## src/rtl/reset_pulse_gen.sv

```systemverilog
// Source side of a cross-domain reset handshake: holds rst_out high for at least
// MIN_CYCLES, waits for the far domain's synchronized reset to follow, and times out.
module reset_pulse_gen #(
   parameter int MIN_CYCLES  = 16,
   parameter int SYNC_STAGES = 2,
   parameter int TIMEOUT     = 1024
) (
   input  logic clk,
   input  logic arst,
   input  logic req,
   input  logic ack,
   output logic rst_out,
   output logic busy,
   output logic done,
   output logic err
);

   localparam int CW = $clog2(MIN_CYCLES) + 1;
   localparam int TW = $clog2(TIMEOUT) + 1;
   localparam logic [CW-1:0] CNT_LAST  = CW'(MIN_CYCLES - 1);
   localparam logic [TW-1:0] TCNT_LAST = TW'(TIMEOUT - 1);

   typedef enum logic [1:0] {
      IDLE    = 2'd0,
      ASSERT  = 2'd1,
      RELEASE = 2'd2
   } state_t;

   state_t          state;
   state_t          state_nxt;
   logic [CW-1:0]   cnt;
   logic [CW-1:0]   cnt_nxt;
   logic [TW-1:0]   tcnt;
   logic [TW-1:0]   tcnt_nxt;
   logic            done_nxt;
   logic            err_nxt;

   logic [SYNC_STAGES-1:0] ack_sync;
   logic                   ack_s;

   // Holding cnt at its last value keeps the exit compare true while waiting for ack_s.
   function automatic logic [CW-1:0] sat_inc(input logic [CW-1:0] val);
      if (val == CNT_LAST) begin
         return val;
      end
      return val + CW'(1);
   endfunction

   // Ack synchronizer presets high so a power-on sequence sees the far domain in reset.
   always_ff @(posedge clk or posedge arst) begin
      if (arst) begin
         ack_sync <= '1;
      end else begin
         ack_sync <= {ack_sync[SYNC_STAGES-2:0], ack};
      end
   end

   assign ack_s = ack_sync[SYNC_STAGES-1];

   always_comb begin
      state_nxt = state;
      cnt_nxt   = cnt;
      tcnt_nxt  = tcnt;
      done_nxt  = 1'b0;
      err_nxt   = err;
      case (state)
         IDLE: begin
            cnt_nxt  = '0;
            tcnt_nxt = '0;
            if (req) begin
               state_nxt = ASSERT;
               err_nxt   = 1'b0;
            end
         end
         ASSERT: begin
            cnt_nxt  = sat_inc(cnt);
            tcnt_nxt = tcnt + TW'(1);
            if ((cnt == CNT_LAST) && ack_s) begin
               state_nxt = RELEASE;
               cnt_nxt   = '0;
            end else if (tcnt == TCNT_LAST) begin
               state_nxt = IDLE;
               cnt_nxt   = '0;
               tcnt_nxt  = '0;
               err_nxt   = 1'b1;
            end
         end
         RELEASE: begin
            // tcnt keeps running so the timeout spans ASSERT and RELEASE together.
            tcnt_nxt = tcnt + TW'(1);
            if (!ack_s) begin
               state_nxt = IDLE;
               cnt_nxt   = '0;
               tcnt_nxt  = '0;
               done_nxt  = 1'b1;
            end else if (tcnt == TCNT_LAST) begin
               state_nxt = IDLE;
               cnt_nxt   = '0;
               tcnt_nxt  = '0;
               err_nxt   = 1'b1;
            end
         end
         default: begin
            state_nxt = IDLE;
            cnt_nxt   = '0;
            tcnt_nxt  = '0;
         end
      endcase
   end

   // Outputs are registered from the next state so rst_out is glitch-free at the far domain.
   always_ff @(posedge clk or posedge arst) begin
      if (arst) begin
         state   <= ASSERT;
         cnt     <= '0;
         tcnt    <= '0;
         rst_out <= 1'b1;
         busy    <= 1'b1;
         done    <= 1'b0;
         err     <= 1'b0;
      end else begin
         state   <= state_nxt;
         cnt     <= cnt_nxt;
         tcnt    <= tcnt_nxt;
         rst_out <= (state_nxt == ASSERT);
         busy    <= (state_nxt != IDLE);
         done    <= done_nxt;
         err     <= err_nxt;
      end
   end

endmodule
```

## config.mk

```make
export PLATFORM = asap7
export DESIGN_NAME = reset_pulse_gen
export DESIGN_NICKNAME = d
export VERILOG_FILES = /design/src/rtl/reset_pulse_gen.sv
export SDC_FILE = /design/constraint.sdc
export NUM_CORES = 1
export LEC_CHECK = 0
export BUFFER_PORTS_ARGS = -buffer_cell BUFx4_ASAP7_75t_R
export CAP_MARGIN = 20
export CORE_ASPECT_RATIO = 1.4
export CORE_UTILIZATION = 40
export CORNER = WC
export DETAILED_ROUTE_END_ITERATION = 12
export MAX_ROUTING_LAYER = M5
export PLACE_DENSITY = 0.57
export SYNTH_ARGS = -nofsm -noshare
export SYNTH_HDL_FRONTEND = slang
export SYNTH_SLANG_ARGS = --single-unit
```

## constraint.sdc

```tcl
# times in ps, capacitances in fF
create_clock -name clk -period 582 [get_ports clk]
set_input_delay 29.1 -clock clk [delete_from_list [all_inputs] [get_ports clk]]
set_output_delay 29.1 -clock clk [all_outputs]
set_load 1 [all_outputs]
```

==> summary.txt, run 1 <==
STA
  • Peak Freq: 1.963 GHz
  • Worst Tran Pin Value: 150.3 ps
  • Finish-stage setup viols: 0
  • Skew final: 6.667 ps
  • Slew Limit Fails: 0
  • Period utilisation layout: 87.54%
  • Minimum clock period: 509.5 ps
  • Sum of negative setup slack: 0 ps
  • Slew HR: 53.04%
  • RSZ-0062 raised after global routing: false
  • Final-report hold violation count: 0

Yosys
  • Post-Syn Area: 16.65 µm²
  • Library cells used by synthesis: 25
  • Synth area leaders: DFFASRHQNx1 (52%), AND3x1 (5.3%), OR3x1 (4.2%)
  • Sequential area share after synthesis: between 50% and 60%
  • Post-synth top area cell: DFFASRHQNx1
  • Synth Area per Inst: ~0.16 µm²
  • Seq cells post-synth: 23
  • Syn Inst Count: 107
  • Post-synth top area share: 52.36%
  • Synthesis Warnings: 1

Floorplanning
  • Die Span X: 7.452 µm
  • Die Y: 9.633 µm
  • Area of the core: around 40 µm²
  • Site Rows: 27
  • Die area: roughly 72 µm²
  • Starting Density: approximately 42%
  • IO Count: 8

Power
  • Comb power frac: 37.1%
  • Switching share of power: 33.28%
  • Sw Pwr: 34.23 µW
  • Reg power frac: 47.3%
  • Leak: 0.1822 µW
  • Max VDD drop: 2.290 mV
  • Power share of the clock group: 15.6%
  • Pwr/cell area: 5230 nW/µm²
  • Internal: approximately 70 µW

Drt
  • Final antenna-violating net count: 0
  • Via density: 5.257
  • Post-Route WL: between 200 and 300 µm
  • DRC violation count after routing: 0
  • Vias: 1004
  • Drt wl/cell: 1.330 µm
  • Pre-antenna DRT Iters: 2
  • Number of DRC markers in iteration 0: 46

Setup path
  • Worst EP arrival: 580 ps
  • RR Endpoint: tcnt[10]
  • Max Fanout on Critical Path: 11
  • Worst R2R Path Depth: 5
  • Critical path required time: 652 ps
  • FF-to-FF Start: tcnt[0]
  • CP Launch Type: flop
  • Worst R2R Setup Slack: 72 ps
  • CP Class: flop to flop
  • CP Capture Type: flop

Layout
  • Share of cells above drive strength 1: 32.12%
  • Most frequent cells in the layout: DFFASRHQNx1 (23), TIEHIx1 (23), INVx1 (11), AND3x1 (10), BUFx2 (9)
  • Antenna Cells: 0
  • P&R area growth vs syn: 18.13%
  • Layout fillers: 221
  • Post-layout instance area: 19.67 µm²
  • Non-filler instance count after layout: 191
  • Final nets: 142

Global route
  • GRT Util Overall: 6.414%
  • First-pass GRT wire length: 452 µm
  • Gr ovfl total: 0
  • Pin count of the biggest net entering global routing: 23
  • Vias in the first global route: 998

Clock tree
  • Deepest level of the CTS H-tree: 1
  • CTS root buffer: BUFx2
  • Total CTS buffers: 3
  • Max Root-Sink Buffers: 2
  • Gates resized, CTS repair: 0
  • Clock transition at the registers of the reported paths: 58 ps
  • CTS tree: done
  • Skew-Pair Late Insertion Delay: 71 ps
  • # clock sinks: 23

Placed design
  • Area after DPL: around 19 µm²
  • Number of placed instances, taps included: 183
  • Final Wtd Congestion: 0.5239
  • Final HPWL DP: 194.2 µm
  • Port bufs: 7

Flow run
  • Max_cap viols: 0

Status
  • Outcome: finished clean

Worst hold path
  • Hold Crit Class: input pin to asynchronous set/reset pin
## cell families (layout without fill, tap and decap cells)
logic type,count (synthesis),in the layout,share of synthesized area (%)
other cells,1,23,0.2627
compound gates,17,17,11.21
simple gates,44,44,25.04
flops,23,23,52.36
buf+inv,19,27,8.231
xor+xnor,3,3,2.890
## power groups by stage
stage	logic (µW)	clock network (µW)	registers [µW]
6_report	38.2	16.0	48.6
5_1_grt	40.6	17.3	49.6
4_1_cts	38.4	16.4	48.7
3_5_place_dp	37.8	0	49.7
3_3_place_gp	37.3	0	49.4
2_1_floorplan	40.6	0	48.3
## cell usage after synthesis
cell / instances
INVx1: 11
DFFASRHQNx1: 23
OR2x2: 4
XNOR2x2: 1
AND2x2: 6
BUFx3: 1
OA211x2: 4
NAND2x1: 5
OR3x1: 8
XOR2x2: 2
AO32x1: 1
BUFx6f: 4
OR5x1: 1
AO21x1: 2
OA21x2: 4
OR4x2: 2
AOI21x1: 1
NOR2x1: 2
OR5x2: 1
TIEHIx1: 1
OR2x4: 4
BUFx2: 3
OAI21x1: 5
NOR3x1: 1
AND3x1: 10
## cell type report
cell class	count	area, µm²	area share [%]
inverters	11	0.4811	2.446
clock buffers	4	0.2916	1.483
flip-flops and latches	23	8.719	44.33
tie cells	23	1.006	5.115
multi-input cells	64	6.517	33.14
repair buffers	12	1.079	5.486
well taps	54	1.575	8.006
## registers in the layout, summed over array words and instances (netlist names)
register  flops
state         1
ack_sync      2
rst_out       1
cnt           5
done          1
tcnt         11
err           1
busy          1
## how the worst max path moves through the flow
stage            start        to  slack [ps]  depth (start not counted)
5_1_grt        tcnt[0]  tcnt[10]          54                          5
6_report       tcnt[0]  tcnt[10]          72                          5
3_3_place_gp   tcnt[0]   tcnt[1]          90                          5
2_1_floorplan  tcnt[0]    cnt[3]          92                          8
4_1_cts        tcnt[0]  tcnt[10]          71                          5
3_5_place_dp   tcnt[0]   tcnt[7]          79                          5
## what timing repair did
action	4_1_cts	5_1_grt
hold buffers	4	0
hold endpoints to repair	2	0
setup buffers	0	0
## per-layer routing
layer	wire (µm)	track usage (%)	part of all wire [%]
M2	87	9.425	34
M3	146	11.26	57
M4	10	0.8408	3.9
M5	9	2.374	3.5
M6	0	-	0
M7	0	-	0
## through the flow
stage	setup slack [ps]	hold slack, ps	util (%)	total power [µW]
after CTS	71.28	5.610	49.96	103.6
after global routing	53.69	5.131	49.96	107.5
after detailed placement	78.57	43.50	48.48	87.52
final	72.49	7.500	49.96	102.9
after global placement	89.86	42.29	48.48	86.72
after floorplan	92.11	10.24	-	88.93
## critical path, stage by stage (launching register included)
cell	delay (ps)
DFFASRHQNx1	127
OR5x2	95
OR3x1	78
OA21x2	69
OR3x1	86
AND2x2	51
Power figures use the tool's default switching activity.
==> run 2: changes to the inputs <==
Settings changed: BUFFER_PORTS_ARGS -buffer_cell BUFx4_ASAP7_75t_R to -buffer_cell BUFx2_ASAP7_75t_R.
==> summary.txt, run 2 (synthesis gave the netlist of run 1 again) <==
Layout
  • Layout fillers: roughly 210
  • Antenna Cells: 0
  • Largest Register: tcnt
  • FF+latch area: 8.719 µm²
  • Core Util, Final: 49.81%
  • Multi-input logic area: about 6.5 µm²
  • P&R area growth vs syn: 17.78%
  • Share of cells above drive strength 1: 33.09%
  • Most frequent cells in the layout: DFFASRHQNx1 (23), TIEHIx1 (23), BUFx2 (18), INVx1 (11), AND3x1 (10)
  • Top flop regs: tcnt (11), cnt (5), ack_sync (2)
  • Non-filler instance count after layout: 193
  • Final nets: 144
  • Max reg flops: 11

STA
  • Minimum clock period: 506.6 ps
  • Slew Limit Fails: 0
  • Skew final: 6.487 ps
  • Peak Freq: 1.974 GHz
  • Worst Tran Pin Value: 149.4 ps
  • Finish-stage setup viols: 0
  • Final-report hold violation count: 0
  • WHS: a little under 3 ps
  • Slew HR: 53.32%
  • Period utilisation layout: 87.05%
  • Sum of negative setup slack: 0 ps
  • RSZ-0062 raised after global routing: false

Setup path
  • CP Class: flop to flop
  • Worst EP arrival: 576 ps
  • Worst R2R Setup Slack: roughly 75 ps
  • RR Endpoint: tcnt[10]
  • Critical path required time: 651 ps
  • FF-to-FF Start: tcnt[0]
  • CP Launch Type: flop
  • Worst R2R Path Depth: 5
  • Max Fanout on Critical Path: 11
  • CP Capture Type: flop

Power
  • Reg power frac: 48.0%
  • Power share of the clock group: 15.3%
  • Leak: 0.1768 µW
  • Pwr/cell area: 5191 nW/µm²
  • Switching share of power: 33.28%
  • Sw Pwr: roughly 34 µW
  • Internal: 67.74 µW
  • Comb power frac: between 30 and 40%
  • Max VDD drop: 1.889 mV

Clock tree
  • Deepest level of the CTS H-tree: 1
  • Skew-Pair Late Insertion Delay: 69 ps
  • Clock transition at the registers of the reported paths: 56 ps
  • Total CTS buffers: 3
  • Gates resized, CTS repair: 0
  • Max Root-Sink Buffers: 2
  • CTS root buffer: BUFx2
  • CTS tree: done
  • # clock sinks: 23

Worst hold path
  • Hold Path End: err
  • Min-delay src: req
  • Hold Crit Class: input pin to flop
  • Hold path depth: 3

Floorplanning
  • Die Span X: approximately 7.5 µm
  • Die area: a little over 70 µm²
  • IO Count: 8
  • Die Y: approximately 9.6 µm
  • Site Rows: 27
  • Area of the core: 39.37 µm²
  • Starting Density: 42.30%

Global route
  • First-pass GRT wire length: 426 µm
  • Gr ovfl total: 0
  • Pin count of the biggest net entering global routing: 23
  • Vias in the first global route: 1018
  • GRT Util Overall: around 6.0%

Drt
  • DRC violation count after routing: 0
  • Vias: between 1000 and 1500
  • Via density: 5.207
  • Drt wl/cell: 1.259 µm
  • Post-Route WL: 243 µm
  • Final antenna-violating net count: 0
  • Pre-antenna DRT Iters: 2
  • Number of DRC markers in iteration 0: 24

Status
  • Outcome: finished clean

Placed design
  • Final HPWL DP: 185.7 µm
  • Port bufs: 7
  • Number of placed instances, taps included: between 150 and 200
  • Final Wtd Congestion: 0.5120

Flow run
  • Max_cap viols: 0
-- run 2: worst max path at each step --
stage	start	endpoint	slack, ps	cells after the start
3_3_place_gp	tcnt[0]	tcnt[1]	90	5
5_1_grt	tcnt[0]	tcnt[10]	59	5
2_1_floorplan	tcnt[0]	cnt[3]	92	8
4_1_cts	tcnt[0]	tcnt[10]	74	5
6_report	tcnt[0]	tcnt[10]	75	5
3_5_place_dp	tcnt[0]	tcnt[1]	83	5
-- run 2: per-stage QoR --
step | area [µm²] | power, µW | setup slack [ps]
final | 19.61 | 101.8 | 75.38
after global routing | 19.61 | 106.4 | 58.84
after CTS | 19.61 | 102.9 | 74.01
after detailed placement | 18.88 | 86.74 | 83.42
after global placement | 18.88 | 85.81 | 89.96
after floorplan | 17.61 | 88.93 | 92.11
-- run 2: final cells by class --
class | count | area share [%]
clock buffers | 4 | 1.487
inverters | 11 | 2.454
multi-input cells | 64 | 33.23
flip-flops and latches | 23 | 44.46
well taps | 54 | 8.030
tie cells | 23 | 5.130
repair buffers | 14 | 5.204
-- run 2: critical path, cell delays in order, from the launching register on --
cell,delay [ps]
DFFASRHQNx1,127
OR5x2,96
OR3x1,78
OA21x2,69
OR3x1,84
AND2x2,50
-- run 2: routing by layer --
metal | up-vias | wire, µm | GRT usage [%]
M5 | 0 | 7 | 2.018
M3 | 44 | 139 | 10.78
M7 | - | 0 | -
M6 | 0 | 0 | -
M1 | 393 | - | -
M4 | 7 | 12 | 0.8408
M2 | 561 | 84 | 8.653
-- run 2: timing repair --
| item | 4_1_cts | 5_1_grt |
|---|---|---|
| setup buffers | 0 | 0 |
| hold endpoints to repair | 2 | 0 |
| hold buffers | 6 | 0 |
| endpoints found under the setup margin | 0 | 0 |
-- run 2: power by group through the flow --
stage | Combinational [µW] | Clock [µW] | Sequential, µW
final | 37.3 | 15.6 | 48.8
after global routing | 39.7 | 17.1 | 49.7
after CTS | 37.7 | 16.4 | 48.8
after detailed placement | 37.0 | 0 | 49.8
after global placement | 36.4 | 0 | 49.4
after floorplan | 40.6 | 0 | 48.3
==> run 3: changes to the inputs <==
Clock period 582 ps to 475 ps, I/O delays scaled along.
==> summary.txt, run 3 (synthesis gave the netlist of run 1 again) <==
Status
  • Outcome: finished clean

Setup path
  • CP Capture Type: flop
  • Worst R2R Setup Slack: 11 ps
  • Worst R2R Path Depth: 6
  • FF-to-FF Start: tcnt[2]
  • CP Launch Type: flop
  • Worst path cell trace: OR5x2 > OR3x1 > OA21x2 > BUFx2 > OAI21x1 > OA211x2
  • Critical Path Slowest Stage Cell: DFFASRHQNx1
  • Crit path largest cell delay: 108 ps
  • CP Class: flop to flop
  • Top delay family on crit path: simple AND/OR/NAND/NOR gates
  • Number of buffers and inverters on the critical path: 1
  • Critical path required time: between 500 and 600 ps
  • Worst EP arrival: 509 ps
  • RR Endpoint: cnt[3]
  • Max Fanout on Critical Path: 8

Drt
  • Routed wl M4: 6 µm
  • Via density: roughly 5.0
  • Drt wl/cell: 1.205 µm
  • Post-Route WL: around 240 µm
  • DR top layer: M5
  • DRC violation count after routing: 0
  • M3 Wirelength: around 140 µm
  • Number of DRC markers in iteration 0: 28
  • Vias: 1003
  • Final antenna-violating net count: 0
  • Pre-antenna DRT Iters: 3
  • Wire length on M2: 89 µm

Layout
  • Multi-input logic area: 6.532 µm²
  • Core Util, Final: 51.15%
  • Antenna Cells: 0
  • Final nets: ~150
  • Most frequent cells in the layout: BUFx2 (25), DFFASRHQNx1 (23), TIEHIx1 (23), INVx1 (11), AND3x1 (10)
  • P&R area growth vs syn: 20.93%
  • Largest Register: tcnt
  • Max reg flops: 11
  • Layout fillers: 217
  • Commonest non-fill, non-tap cell in the layout: BUFx2
  • Top flop regs: tcnt (11), cnt (5), ack_sync (2)
  • Share of cells above drive strength 1: 36.99%
  • FF+latch area: 8.719 µm²

Placed design
  • Final HPWL DP: 196.3 µm
  • Port bufs: 7
  • Final Wtd Congestion: approximately 0.52
  • Pre-CTS setup slack: 9.681 ps

Clock tree
  • CTS root buffer: BUFx2
  • Total CTS buffers: 3
  • Deepest level of the CTS H-tree: 1
  • CTS tree: done
  • Max Root-Sink Buffers: 2
  • Clock transition at the registers of the reported paths: 58 ps
  • # clock sinks: 23
  • Skew-Pair Late Insertion Delay: a little over 70 ps
  • Post-CTS setup buffers: 0

STA
  • Sum of negative setup slack: 0 ps
  • Minimum clock period: 464.2 ps
  • Slew Limit Fails: 0
  • Worst Tran Pin Value: 195.4 ps
  • Setup slack after layout: 10.79 ps
  • Slew HR: between 30% and 40%
  • Final-report hold violation count: 0
  • Period utilisation layout: 97.73%
  • Peak Freq: 2.154 GHz
  • Finish-stage setup viols: 0
  • WHS: ~15 ps
  • RSZ-0062 raised after global routing: false
  • Skew final: 6.982 ps

Global route
  • Vias in the first global route: slightly below 1000
  • Gr ovfl total: 0
  • Pin count of the biggest net entering global routing: 15
  • GRT Util Overall: 5.941%
  • First-pass GRT wire length: 432 µm

Floorplanning
  • Die Y: 9.633 µm
  • Die area: 71.79 µm²
  • Starting Density: 42.30%
  • IO Count: 8
  • Site Rows: 27
  • Die Span X: 7.452 µm
  • Area of the core: ~39 µm²

Power
  • Pwr/cell area: 6467 nW/µm²
  • Pwr Total: roughly 130 µW
  • Leak: around 0.19 µW
  • Max VDD drop: 2.575 mV

Worst hold path
  • Hold Crit Class: input pin to asynchronous set/reset pin

Flow run
  • Max_cap viols: 0
-- run 3: cell count changes in the layout (fill, tap and decap cells not counted), sizes merged --
cell,change
BUF,+7
-- run 3: worst reg2reg max path: stages, from the launching register on --
cell         delay [ps]
DFFASRHQNx1         108
OR5x2                89
OR3x1                76
OA21x2               63
BUFx2                45
OAI21x1              18
OA211x2              40
-- run 3: how the worst max path moves through the flow --
stage	from	end	slack, ps	cells after the start
after floorplan	tcnt[0]	cnt[3]	-15	8
after global placement	tcnt[4]	tcnt[10]	16	5
after detailed placement	tcnt[4]	tcnt[0]	10	5
after CTS	tcnt[4]	tcnt[0]	3	5
after global routing	tcnt[2]	cnt[3]	2	6
final	tcnt[2]	cnt[3]	11	6
-- run 3: where the power goes --
group	switching, µW	internal, µW	total, µW	leakage (µW)
clock network	12.8	6.69	19.5	0.00377
logic	23.0	31.4	54.5	0.133
registers	7.22	48.9	56.2	0.0493
-- run 3: per-stage QoR --
| step | area (µm²) | instances |
|---|---|---|
| CTS | 20.12 | 200 |
| global route | 20.14 | 200 |
| global placement | 19.46 | 191 |
| detailed placement | 19.46 | 191 |
| finish | 20.14 | 200 |
| floorplan | 17.61 | 129 |
-- run 3: area by class of cell --
class	count	area share, %
timing repair buffer	21	7.603
clock buffer	4	1.448
inverter	11	2.390
multi-input combinational	64	32.44
sequential	23	43.30
tie	23	4.996
tap	54	7.820
-- run 3: routing by layer --
metal / vias up / global-route usage [%]
M7: - / -
M6: 0 / -
M5: 0 / 1.958
M4: 9 / 1.121
M3: 18 / 10.29
M2: 569 / 8.786
M1: 407 / -
-- run 3: what timing repair did --
item                                    4_1_cts  5_1_grt
resized for setup                             0        1
endpoints found under the setup margin        0        4
endpoints found under the hold margin        11        0
hold buffers                                  5        0
